==> config.mk <==
export PLATFORM = asap7
export DESIGN_NAME = instr_fetch_seq
export DESIGN_NICKNAME = d
export VERILOG_FILES = /design/src/rtl/instr_fetch_seq.sv
export SDC_FILE = /design/constraint.sdc
export NUM_CORES = 1
export LEC_CHECK = 0
export ABC_AREA = 0
export BUFFER_PORTS_ARGS = -buffer_cell BUFx2_ASAP7_75t_R
export CAP_MARGIN = 40
export CORE_MARGIN = 1.5
export CORE_UTILIZATION = 40
export CORNER = TC
export DETAILED_ROUTE_END_ITERATION = 7
export PLACE_DENSITY = 0.71
export RECOVER_POWER = 25
export SYNTH_ARGS = -nofsm -noshare
export SYNTH_HDL_FRONTEND = slang
export SYNTH_SLANG_ARGS = --single-unit
export TNS_END_PERCENT = 10
==> constraint.sdc <==
# times in ps, capacitances in fF
create_clock -name clk -period 490 [get_ports clk]
set_input_delay 49 -clock clk [delete_from_list [all_inputs] [get_ports clk]]
set_output_delay 49 -clock clk [all_outputs]
set_load 0.5 [all_outputs]
==> src/rtl/instr_fetch_seq.sv <==
// Program sequencer: fetches 16-bit words from a synchronous instruction memory and issues them to the processor (optional FETCH_STEP_EN adds a step gate).
// Latency: start -> mem_rd 1 cycle -> Run 3 cycles; Done -> next mem_rd 1 cycle (2 cycles plus the step wait with FETCH_STEP_EN).
// Backpressure: holds each word in EXEC until Done; a watchdog of TIMEOUT cycles halts the sequencer with timeout_err.
module instr_fetch_seq #(
    parameter int              AW       = 8,
    parameter logic [2:0]      HALT_OP  = 3'b111,
    parameter int              TIMEOUT  = 15,
    parameter logic [AW-1:0]   RESET_PC = '0
) (
    input  logic          clk,
    input  logic          Rest,
    input  logic          start,
    output logic [AW-1:0] mem_addr,
    output logic          mem_rd,
    input  logic [15:0]   mem_data,
    input  logic          Done,
`ifdef FETCH_STEP_EN
    input  logic          step,
`endif
    output logic [15:0]   Din,
    output logic          Run,
    output logic [AW-1:0] pc,
    output logic          busy,
    output logic          halted,
    output logic          timeout_err,
    output logic [15:0]   instr_cnt
);

    localparam int WW = $clog2(TIMEOUT + 1);
    // The timeout fires on the TIMEOUT-th EXEC cycle, when the counter still reads TIMEOUT-1.
    localparam logic [WW-1:0] WD_LAST = WW'(TIMEOUT - 1);

    typedef enum logic [2:0] {
        S_IDLE,
        S_FETCH,
        S_MEMWAIT,
        S_ISSUE,
        S_EXEC,
`ifdef FETCH_STEP_EN
        S_STEP_WAIT,
`endif
        S_HALT
    } state_t;

    state_t        state;
    state_t        state_nxt;
    logic [WW-1:0] watchdog;
    logic          din_ld;
    logic          halt_set;
    logic          to_set;
    logic          cnt_inc;

    always_comb begin
        state_nxt = state;
        mem_rd    = 1'b0;
        Run       = 1'b0;
        busy      = 1'b0;
        din_ld    = 1'b0;
        halt_set  = 1'b0;
        to_set    = 1'b0;
        cnt_inc   = 1'b0;
        case (state)
            S_IDLE: begin
                if (start) state_nxt = S_FETCH;
            end
            S_FETCH: begin
                mem_rd    = 1'b1;
                busy      = 1'b1;
                state_nxt = S_MEMWAIT;
            end
            S_MEMWAIT: begin
                busy = 1'b1;
                if (mem_data[15:13] == HALT_OP) begin
                    halt_set  = 1'b1;
                    state_nxt = S_HALT;
                end else begin
                    din_ld    = 1'b1;
                    state_nxt = S_ISSUE;
                end
            end
            S_ISSUE: begin
                busy      = 1'b1;
                Run       = 1'b1;
                state_nxt = S_EXEC;
            end
            S_EXEC: begin
                busy = 1'b1;
                // Done takes priority over a watchdog expiry in the same cycle.
                if (Done) begin
                    cnt_inc = 1'b1;
`ifdef FETCH_STEP_EN
                    state_nxt = S_STEP_WAIT;
`else
                    state_nxt = S_FETCH;
`endif
                end else if (watchdog == WD_LAST) begin
                    halt_set  = 1'b1;
                    to_set    = 1'b1;
                    state_nxt = S_HALT;
                end
            end
`ifdef FETCH_STEP_EN
            S_STEP_WAIT: begin
                busy = 1'b1;
                if (step) state_nxt = S_FETCH;
            end
`endif
            S_HALT: begin
                state_nxt = S_HALT;
            end
            default: state_nxt = S_IDLE;
        endcase
    end

    always_ff @(posedge clk) begin
        if (Rest) begin
            state       <= S_IDLE;
            pc          <= RESET_PC;
            Din         <= '0;
            halted      <= 1'b0;
            timeout_err <= 1'b0;
            instr_cnt   <= '0;
            watchdog    <= '0;
        end else begin
            state <= state_nxt;
            if (din_ld) begin
                Din <= mem_data;
                pc  <= pc + 1'b1;
            end
            if (state == S_ISSUE) begin
                watchdog <= '0;
            end else if (state == S_EXEC) begin
                watchdog <= watchdog + 1'b1;
            end
            if (halt_set) halted <= 1'b1;
            if (to_set) timeout_err <= 1'b1;
            if (cnt_inc && (instr_cnt != 16'hFFFF)) instr_cnt <= instr_cnt + 16'd1;
        end
    end

    assign mem_addr = pc;

endmodule

==> results_dict.tcl, run 1 <==
set metrics [dict create \
    status "finished, final reports clean" \
    synth_cells 269 \
    synth.top_cells.by_area "DFFHQNx1, INVx1, OA211x2, AND3x1, NAND2x1" \
    slew_viol_final 0 \
    start_util 0.414 \
    grt_max_degree 36 \
    portBuffers 72 \
    fp-row-count 33 \
    cts_tree "built" \
    crit_path_end_kind "flop" \
    synth.distinct_cells 25 \
    clock_latency_ps 58 \
    hold_class "input pin to flop" \
    worstPathRequired_ps 536 \
    antenna_cells 0 \
    utilization 0.501 \
    drive_above_1_share 0.375 \
    period_share 0.685 \
    wl_m3_um 282 \
    synth_most_common_cell "INVx1" \
    synth_area_um2 33.9 \
    post-cts-setup-buffers 0 \
    drc 0 \
    synthArstFlopShare 0 \
    critPathLaunchType "flop" \
    skew_ps 5.68 \
    wl_per_cell_um 1.59 \
    synth_commonest_cells "INVx1, DFFHQNx1, AND3x1, NAND2x1" \
    drt_iter0_drc 47 \
    relSlewSlack 0.342 \
    grtUsageTotal 0.0533 \
    num-nets-final 352 \
    crit_arrival_ps 382 \
    wl_m2_um 252 \
    viasPerCell 5.91 \
    synth_fp_nets 289 \
    timing.final.ws_setup_ps 154 \
    clkTransAtPathRegs_ps 48 \
    die_h_um 12.2 \
    ir_drop_mv 2.71 \
    ctsHtreeMaxLevel 2 \
    min_period_ps 336 \
    cts_resized 0 \
    cts_buffer_depth 2 \
    totalWireLength_um 635 \
    ys.flop_type "DFFHQNx1" \
    clockRootBuffer "BUFx2" \
    hold_buffers 0 \
    area_growth_pct 21.1 \
    fmax_ghz 2.98 \
    cts_made_buffers 5 \
    place.gp.congestion 0.525 \
    hold_viol 0 \
    p_per_area_mw_per_mm2 8640 \
    ys_seq_area_frac 0.422 \
    path_max_fanout 19 \
    coreArea_um2 81.8 \
    yosys.area.top_type "DFFHQNx1" \
    die_area_um2 149 \
    num_io_pins 73 \
    vias 2358 \
    syn_area_per_cell_um2 0.126 \
    yosys.area.top_type_share 0.422 \
    gr-total-overflow 0 \
    grt_pass1_vias 2329 \
    ys_ff_latch 49 \
    rsz0062_at_grt "no" \
    grt_pass1_wl_um 1050 \
    m4WireLength_um 54 \
    worstMarginPinSlew_ps 211 \
    ys_warn_count 1 \
    drtAntennaViolNets 0 \
    setup_violations 0 \
    p_leak_nw 39.1 \
    place_ws_ps 161 \
    max_cap_viol_count 0 \
    clock-sinks 49 \
    setup_tns_ps 0 \
    total_power_mw 0.354 \
    dr.pass1.iters 2 \
    dpl.hpwl_um 508 \
    critPathKind "flop to flop" \
    die_x_um 12.2 \
]
[power by group]
group | total [mW] | internal (mW) | switching (mW)
clock network | 0.0818 | 0.0407 | 0.0411
logic | 0.106 | 0.0567 | 0.0494
registers | 0.166 | 0.149 | 0.0174
total | 0.354 | 0.246 | 0.108
[logic make-up after synthesis]
kind of cell / synth area share
buffers and inverters: 0.111
xor gates and xnor gates: 0.0844
AOI/OAI and AO/OA: 0.127
and+or+nand+nor: 0.257
DFF: 0.422
[sequential cells by signal, indices dropped and copies added (netlist names)]
register     flops
state            3
instr_cnt       16
Din             16
timeout_err      1
halted           1
watchdog         4
mem_addr         8
[layout make-up]
class / instances / area, µm²
clock inverters: 1 / 0.117
fillers: 456 / 40.8
clock buffers: 7 / 1.01
multi-input cells: 146 / 15.8
well taps: 66 / 1.92
inverters: 57 / 2.49
flip-flops and latches: 49 / 14.3
repair buffers: 73 / 5.34
[worst paths after layout]
path                                  start           to  slack [ps]  cells past startpoint
worst max-delay path               state[2]       Din[8]         154                      5
worst min-delay path            mem_data[9]       Din[9]          14                      2
worst max register to register     state[2]       Din[8]         154                      5
worst min register to register  timeout_err  timeout_err          54                      1
[layer usage]
| layer | GRT usage | share of wire | up-vias |
|---|---|---|---|
| M1 | - | - | 973 |
| M2 | 0.116 | 0.40 | 1210 |
| M3 | 0.0985 | 0.44 | 128 |
| M4 | 0.0202 | 0.085 | 47 |
| M5 | 0.0266 | 0.071 | 0 |
| M6 | 0 | 0 | 0 |
| M7 | 0 | 0 | - |
[stage by stage]
step	instance area (µm²)	hold slack, ps	std cells
2_1_floorplan	33.9	52.0	269
3_3_place_gp	39.9	53.7	391
3_5_place_dp	39.9	54.7	391
4_1_cts	41.0	12.4	399
5_1_grt	41.0	9.36	399
6_report	41.0	14.0	399
[cells in the final DEF, fill, tap and decap left out, types with 4 or more instances in the layout]
cell | synthesis | routed
XNOR2x2 | 6 | 6
OR3x1 | 10 | 10
NOR2x1 | 7 | 7
AND3x1 | 19 | 19
BUFx2 | 16 | 77
OR2x2 | 4 | 4
OR4x1 | 11 | 11
AOI21x1 | 5 | 5
OAI21x1 | 7 | 7
DFFHQNx1 | 49 | 49
XNOR2x1 | 9 | 9
INVx1 | 57 | 57
AND2x2 | 16 | 16
OA211x2 | 15 | 15
NAND2x1 | 18 | 18
[critical path, stage by stage, from the launching register on]
cell	delay, ps
DFFHQNx1	97
NAND2x1	35
OR3x1	88
BUFx3	56
NAND2x1	16
OA211x2	27
(Power assumes the default switching activity.)
==> inputs of run 2 (changes only) <==
Settings changed: ABC_AREA 0 to 1, PLACE_DENSITY 0.71 to 0.72.
Clock period 490 ps to 280 ps, I/O delays scaled along.
==> run 2 against run 1 <==
Effect of this change:
- clock skew up 1.1 ps
- critical path depth rose by 1
- register-to-register slack worse by 140 ps
- global-route usage grew 0.55 points
- sequential cell count is the same
- sequential power rose by 39%
- worst setup slack got worse by 150 ps
- routed wire length is 24% higher
- first-iteration DRC count up 28%
- cell area increased by 19%
- die area grew 12%
- critical endpoint is now busy
- via count increased by 24%
==> results_dict.tcl, run 2 <==
set metrics [dict create \
    reg2reg_slack_ps 10 \
    dr.pass1.iters 2 \
    drive_above_1_share 0.410 \
    r2r-end "instr_cnt[9]" \
    fmax_ghz 3.69 \
    seq_power_share 0.512 \
    synthXorXnorAreaFrac 0.0163 \
    clock_latency_ps 58 \
    ys_ff_latch 49 \
    die_area_um2 167 \
    portBuffers 72 \
    cts_tree "built" \
    relSlewSlack 0.699 \
    p_comb_frac 0.194 \
    num-nets-final 446 \
    hold_viol 0 \
    viasPerCell 5.88 \
    wl_per_cell_um 1.58 \
    max_cap_viol_count 0 \
    cts_buffer_depth 2 \
    drc 0 \
    synth_commonest_cells "INVx1, DFFHQNx1, NOR2x1, OA21x2, NAND2x1" \
    p_leak_nw 46.0 \
    fp-row-count 36 \
    syn_area_per_cell_um2 0.118 \
    synthArstFlopShare 0 \
    ff2ff_path_depth 7 \
    synth.distinct_cells 23 \
    multiInputGateArea_um2 20.7 \
    vias 2935 \
    setup_violations 0 \
    ys_warn_count 1 \
    clock-sinks 49 \
    crit_arrival_ps 243 \
    grt_pass1_wl_um 1290 \
    synth_fp_nets 355 \
    clkPwrFrac 0.294 \
    worstMarginPinSlew_ps 96.2 \
    synth.top_cells.by_area "DFFHQNx1, OA21x2, NOR2x1, INVx1, NAND2x1" \
    sw_frac_of_total 0.259 \
    final.hold.worst_slack_ps 11.4 \
    ys.flop_type "DFFHQNx1" \
    skew_ps 6.76 \
    synthSimpleGateAreaFrac 0.275 \
    fillers 510 \
    grt_max_degree 31 \
    synth_compound_area_frac 0.234 \
    crit_path_end_kind "output pin" \
    synth_comb_area_leader "simple AND/OR/NAND/NOR gates" \
    cts_made_buffers 5 \
    slew_viol_final 0 \
    p_per_area_mw_per_mm2 9190 \
    hold_start "Rest" \
    die_x_um 12.9 \
    antenna_cells 0 \
    p_sw_mw 0.116 \
    clockRootBuffer "BUFx2" \
    rsz0062_at_grt "yes" \
    worstPathRequired_ps 252 \
    totalWireLength_um 790 \
    yosys.area.top_type_share 0.362 \
    synth_area_um2 39.4 \
    ctsHtreeMaxLevel 2 \
    holdPathStages 3 \
    die_h_um 12.9 \
    area_growth_pct 23.7 \
    clkTransAtPathRegs_ps 48 \
    drt_iter0_drc 60 \
    ir_drop_mv 3.21 \
    critPathLaunchType "flop" \
    drtAntennaViolNets 0 \
    gr-total-overflow 0 \
    setup_tns_ps 0 \
    grt_pass1_vias 2890 \
    yosys.area.top_type "DFFHQNx1" \
    synth-adder-area-share 0 \
    status "finished, final reports clean" \
    start_util 0.411 \
    grtUsageTotal 0.0587 \
    min_to "mem_addr[5]" \
    coreArea_um2 96.1 \
    seqCellArea_um2 14.3 \
    final_common_cell "BUFx2" \
    num_io_pins 73 \
    place.gp.congestion 0.530 \
    dpl.hpwl_um 611 \
    min_period_ps 271 \
    ys_seq_area_frac 0.362 \
    internal_power_mw 0.332 \
    most-common-layout-cells "BUFx2, INVx1, DFFHQNx1" \
    synth_cells 335 \
    period_share 0.968 \
    timing.rr.start "state[1]" \
    path_max_fanout 3 \
    hold_class "input pin to flop" \
    synth_most_common_cell "INVx1" \
    critPathKind "flop to output pin" \
]
==> run 2: how the worst max path moves through the flow <==
stage | from | endpoint | depth (start not counted)
final | state[2] | busy | 6
after global routing | state[2] | busy | 6
after CTS | state[2] | busy | 6
after detailed placement | instr_cnt[8] | instr_cnt[3] | 6
after global placement | instr_cnt[8] | instr_cnt[9] | 6
after floorplan | state[2] | instr_cnt[10] | 8
==> run 2: area by class of cell <==
class                           instances  area share
Multi-Input combinational cell        204       0.425
Sequential cell                        49       0.293
Timing Repair Buffer                  104       0.163
Inverter                               62      0.0565
Tap cell                               72      0.0430
Clock buffer                            7      0.0188
Clock inverter                          1     0.00149
==> run 2: power groups by stage <==
stage | registers, mW | clock network (mW) | logic, mW
2_1_floorplan | 0.240 | 0 | 0.0564
3_3_place_gp | 0.240 | 0 | 0.0811
3_5_place_dp | 0.240 | 0 | 0.0817
4_1_cts | 0.230 | 0.132 | 0.0878
5_1_grt | 0.230 | 0.139 | 0.0922
6_report | 0.230 | 0.132 | 0.0872
==> run 2: worst max-delay path, stage by stage, from the launching register on <==
cell	delay [ps]
DFFHQNx1	62
BUFx3	27
INVx3	9
AND3x2	33
BUFx3	21
OR3x1	15
BUFx2	17
==> run 2: layer usage <==
metal  global-route usage  up-vias  wire, µm
M7                      0        -         0
M6                      0        0         0
M5                 0.0204        0        37
M4                 0.0158       53        57
M3                  0.121      150       382
M2                  0.128     1515       312
M1                      -     1217         -
==> run 2: through the flow <==
step	std cells	setup slack [ps]	cell area [µm²]	utilization	power (mW)
final	499	8.99	48.8	0.508	0.448
after global routing	499	-0.944	48.8	0.508	0.461
after CTS	498	0.140	48.7	0.507	0.450
after detailed placement	471	18.2	46.3	0.482	0.321
after global placement	471	26.9	46.3	0.482	0.321
after floorplan	335	21.9	39.4	-	0.297
==> run 2: logic make-up (layout without fill, tap and decap cells) <==
kind of cell	after synthesis	count (layout)
compound gates	87	87
xor+xnor	4	4
buf+inv	82	174
flops	49	49
simple gates	113	113
==> run 2: repair_timing <==
action	4_1_cts	5_1_grt
setup buffers	3	1
gates resized for setup	0	1
endpoints found under the hold margin	16	0
endpoints found under the setup margin	1	1
hold buffers	16	0
==> inputs of run 3 (changes only) <==
Settings changed: CORE_UTILIZATION 40 to 49, GPL_ROUTABILITY_DRIVEN set to 0, PLACE_DENSITY 0.72 to 0.84.
==> run 3 against run 2 <==
Effect of this change:
- core utilization rose by 12 points
- sequential share of layout area up 0.16 points
- clock skew fell by 0.84 ps
- critical endpoint is now instr_cnt[7]
- highest routed layer unchanged
- via count about the same
- non-clock buffer count is the same
==> results_dict.tcl, run 3 (same netlist as run 2, synthesis figures left out) <==
set metrics [dict create \
    hold_viol 0 \
    period_share 0.960 \
    critPathLaunchType "flop" \
    drtAntennaViolNets 0 \
    worstPathCellList "NOR2x2 > NAND2x1 > NOR2x1 > NAND2x1 > AOI21x1 > NOR2x1" \
    die_h_um 12.0 \
    drt_iter0_drc 60 \
    setup_tns_ps 0 \
    fp-row-count 32 \
    num-nets-final 446 \
    critical_path_buf_inv_count 0 \
    grt_max_degree 31 \
    drive_above_1_share 0.413 \
    wl_per_cell_um 1.60 \
    num_io_pins 73 \
    crit_arrival_ps 314 \
    grt_pass1_wl_um 1290 \
    worstPathRequired_ps 325 \
    relSlewSlack 0.702 \
    min_period_ps 269 \
    stdcell_area_um2 48.5 \
    dpl.hpwl_um 603 \
    portBuffers 72 \
    clockRootBuffer "BUFx2" \
    p_per_area_mw_per_mm2 9110 \
    worstMarginPinSlew_ps 95.3 \
    total_power_mw 0.442 \
    m4WireLength_um 51 \
    grt_pass1_vias 2843 \
    slew_viol_final 0 \
    totalWireLength_um 783 \
    p_leak_nw 45.8 \
    hold_start "Rest" \
    route.top_layer_used "M5" \
    path_max_fanout 10 \
    wl_m3_um 402 \
    status "finished, final reports clean" \
    area_growth_pct 23.1 \
    grtUsageTotal 0.0666 \
    die_x_um 12.0 \
    setup_violations 0 \
    crit_path_end_kind "flop" \
    cts_tree "built" \
    cts_buffer_depth 2 \
    fmax_ghz 3.72 \
    skew_ps 5.93 \
    clock-sinks 49 \
    viasPerCell 5.99 \
    critPathTopFamily "simple AND/OR/NAND/NOR gates" \
    max_cap_viol_count 0 \
    clock_latency_ps 58 \
    cts_made_buffers 5 \
    slowest_delay_ps 78 \
    drc 0 \
    start_util 0.512 \
    most-common-layout-cells "BUFx2, INVx1, DFFHQNx1" \
    final_common_cell "BUFx2" \
    crit_start "instr_cnt[8]" \
    hold_class "input pin to flop" \
    antenna_cells 0 \
    coreArea_um2 77.0 \
    critPathKind "flop to flop" \
    timing.rr.start "instr_cnt[8]" \
    ir_drop_mv 3.32 \
    ctsHtreeMaxLevel 2 \
    die_area_um2 143 \
    gr-total-overflow 0 \
    rsz0062_at_grt "no" \
    vias 2934 \
    dr.pass1.iters 2 \
    placed_cell_area_um2 46.1 \
    wl_m2_um 294 \
    cp_slowest_cell "DFFHQNx1" \
    clkTransAtPathRegs_ps 47 \
]
## run 3: final cells by class
class                           instances  area, µm²
Clock buffer                            6      0.802
Clock inverter                          1      0.102
Fill cell                             397       28.4
Inverter                               62       2.77
Multi-Input combinational cell        204       20.9
Sequential cell                        49       14.3
Tap cell                               64       1.87
Timing Repair Buffer                  104       7.81
## run 3: repair_timing
item / 4_1_cts / 5_1_grt
gates cloned: 0 / 0
endpoints found under the hold margin: 16 / 0
setup buffers: 2 / 1
resized for setup: 0 / 4
hold buffers: 16 / 0
endpoints found under the setup margin: 1 / 6
## run 3: final timing paths
kind	endpoint	slack, ps	depth (start not counted)
setup reg to reg	instr_cnt[7]	11	6
hold reg to reg	timeout_err	53	1
hold / removal	mem_addr[7]	10	3
setup / recovery	instr_cnt[7]	11	6
## run 3: worst register-to-register path: stages, from the launching register on
cell	delay [ps]
DFFHQNx1	78
NOR2x2	28
NAND2x1	29
NOR2x1	28
NAND2x1	52
AOI21x1	27
NOR2x1	14
## run 3: power breakdown
| part | internal, mW | switching, mW |
|---|---|---|
| logic | 0.0450 | 0.0419 |
| clock network | 0.0561 | 0.0689 |
| registers | 0.225 | 0.00528 |
## run 3: routing by layer
metal  GRT usage  vias up
M3         0.140      158
M2         0.141     1501
M5        0.0229        0
M7             0        -
M6             0        0
M1             -     1216
M4        0.0179       59
## run 3: through the flow
step,std cells,setup slack [ps],hold WS [ps],utilization
after global placement,465,26.0,54.5,0.599
after floorplan,335,21.9,52.1,-
after CTS,490,0.637,8.52,0.628
after detailed placement,465,19.1,53.9,0.599
final,490,11.2,10.0,0.630
after global routing,490,3.40,8.33,0.630
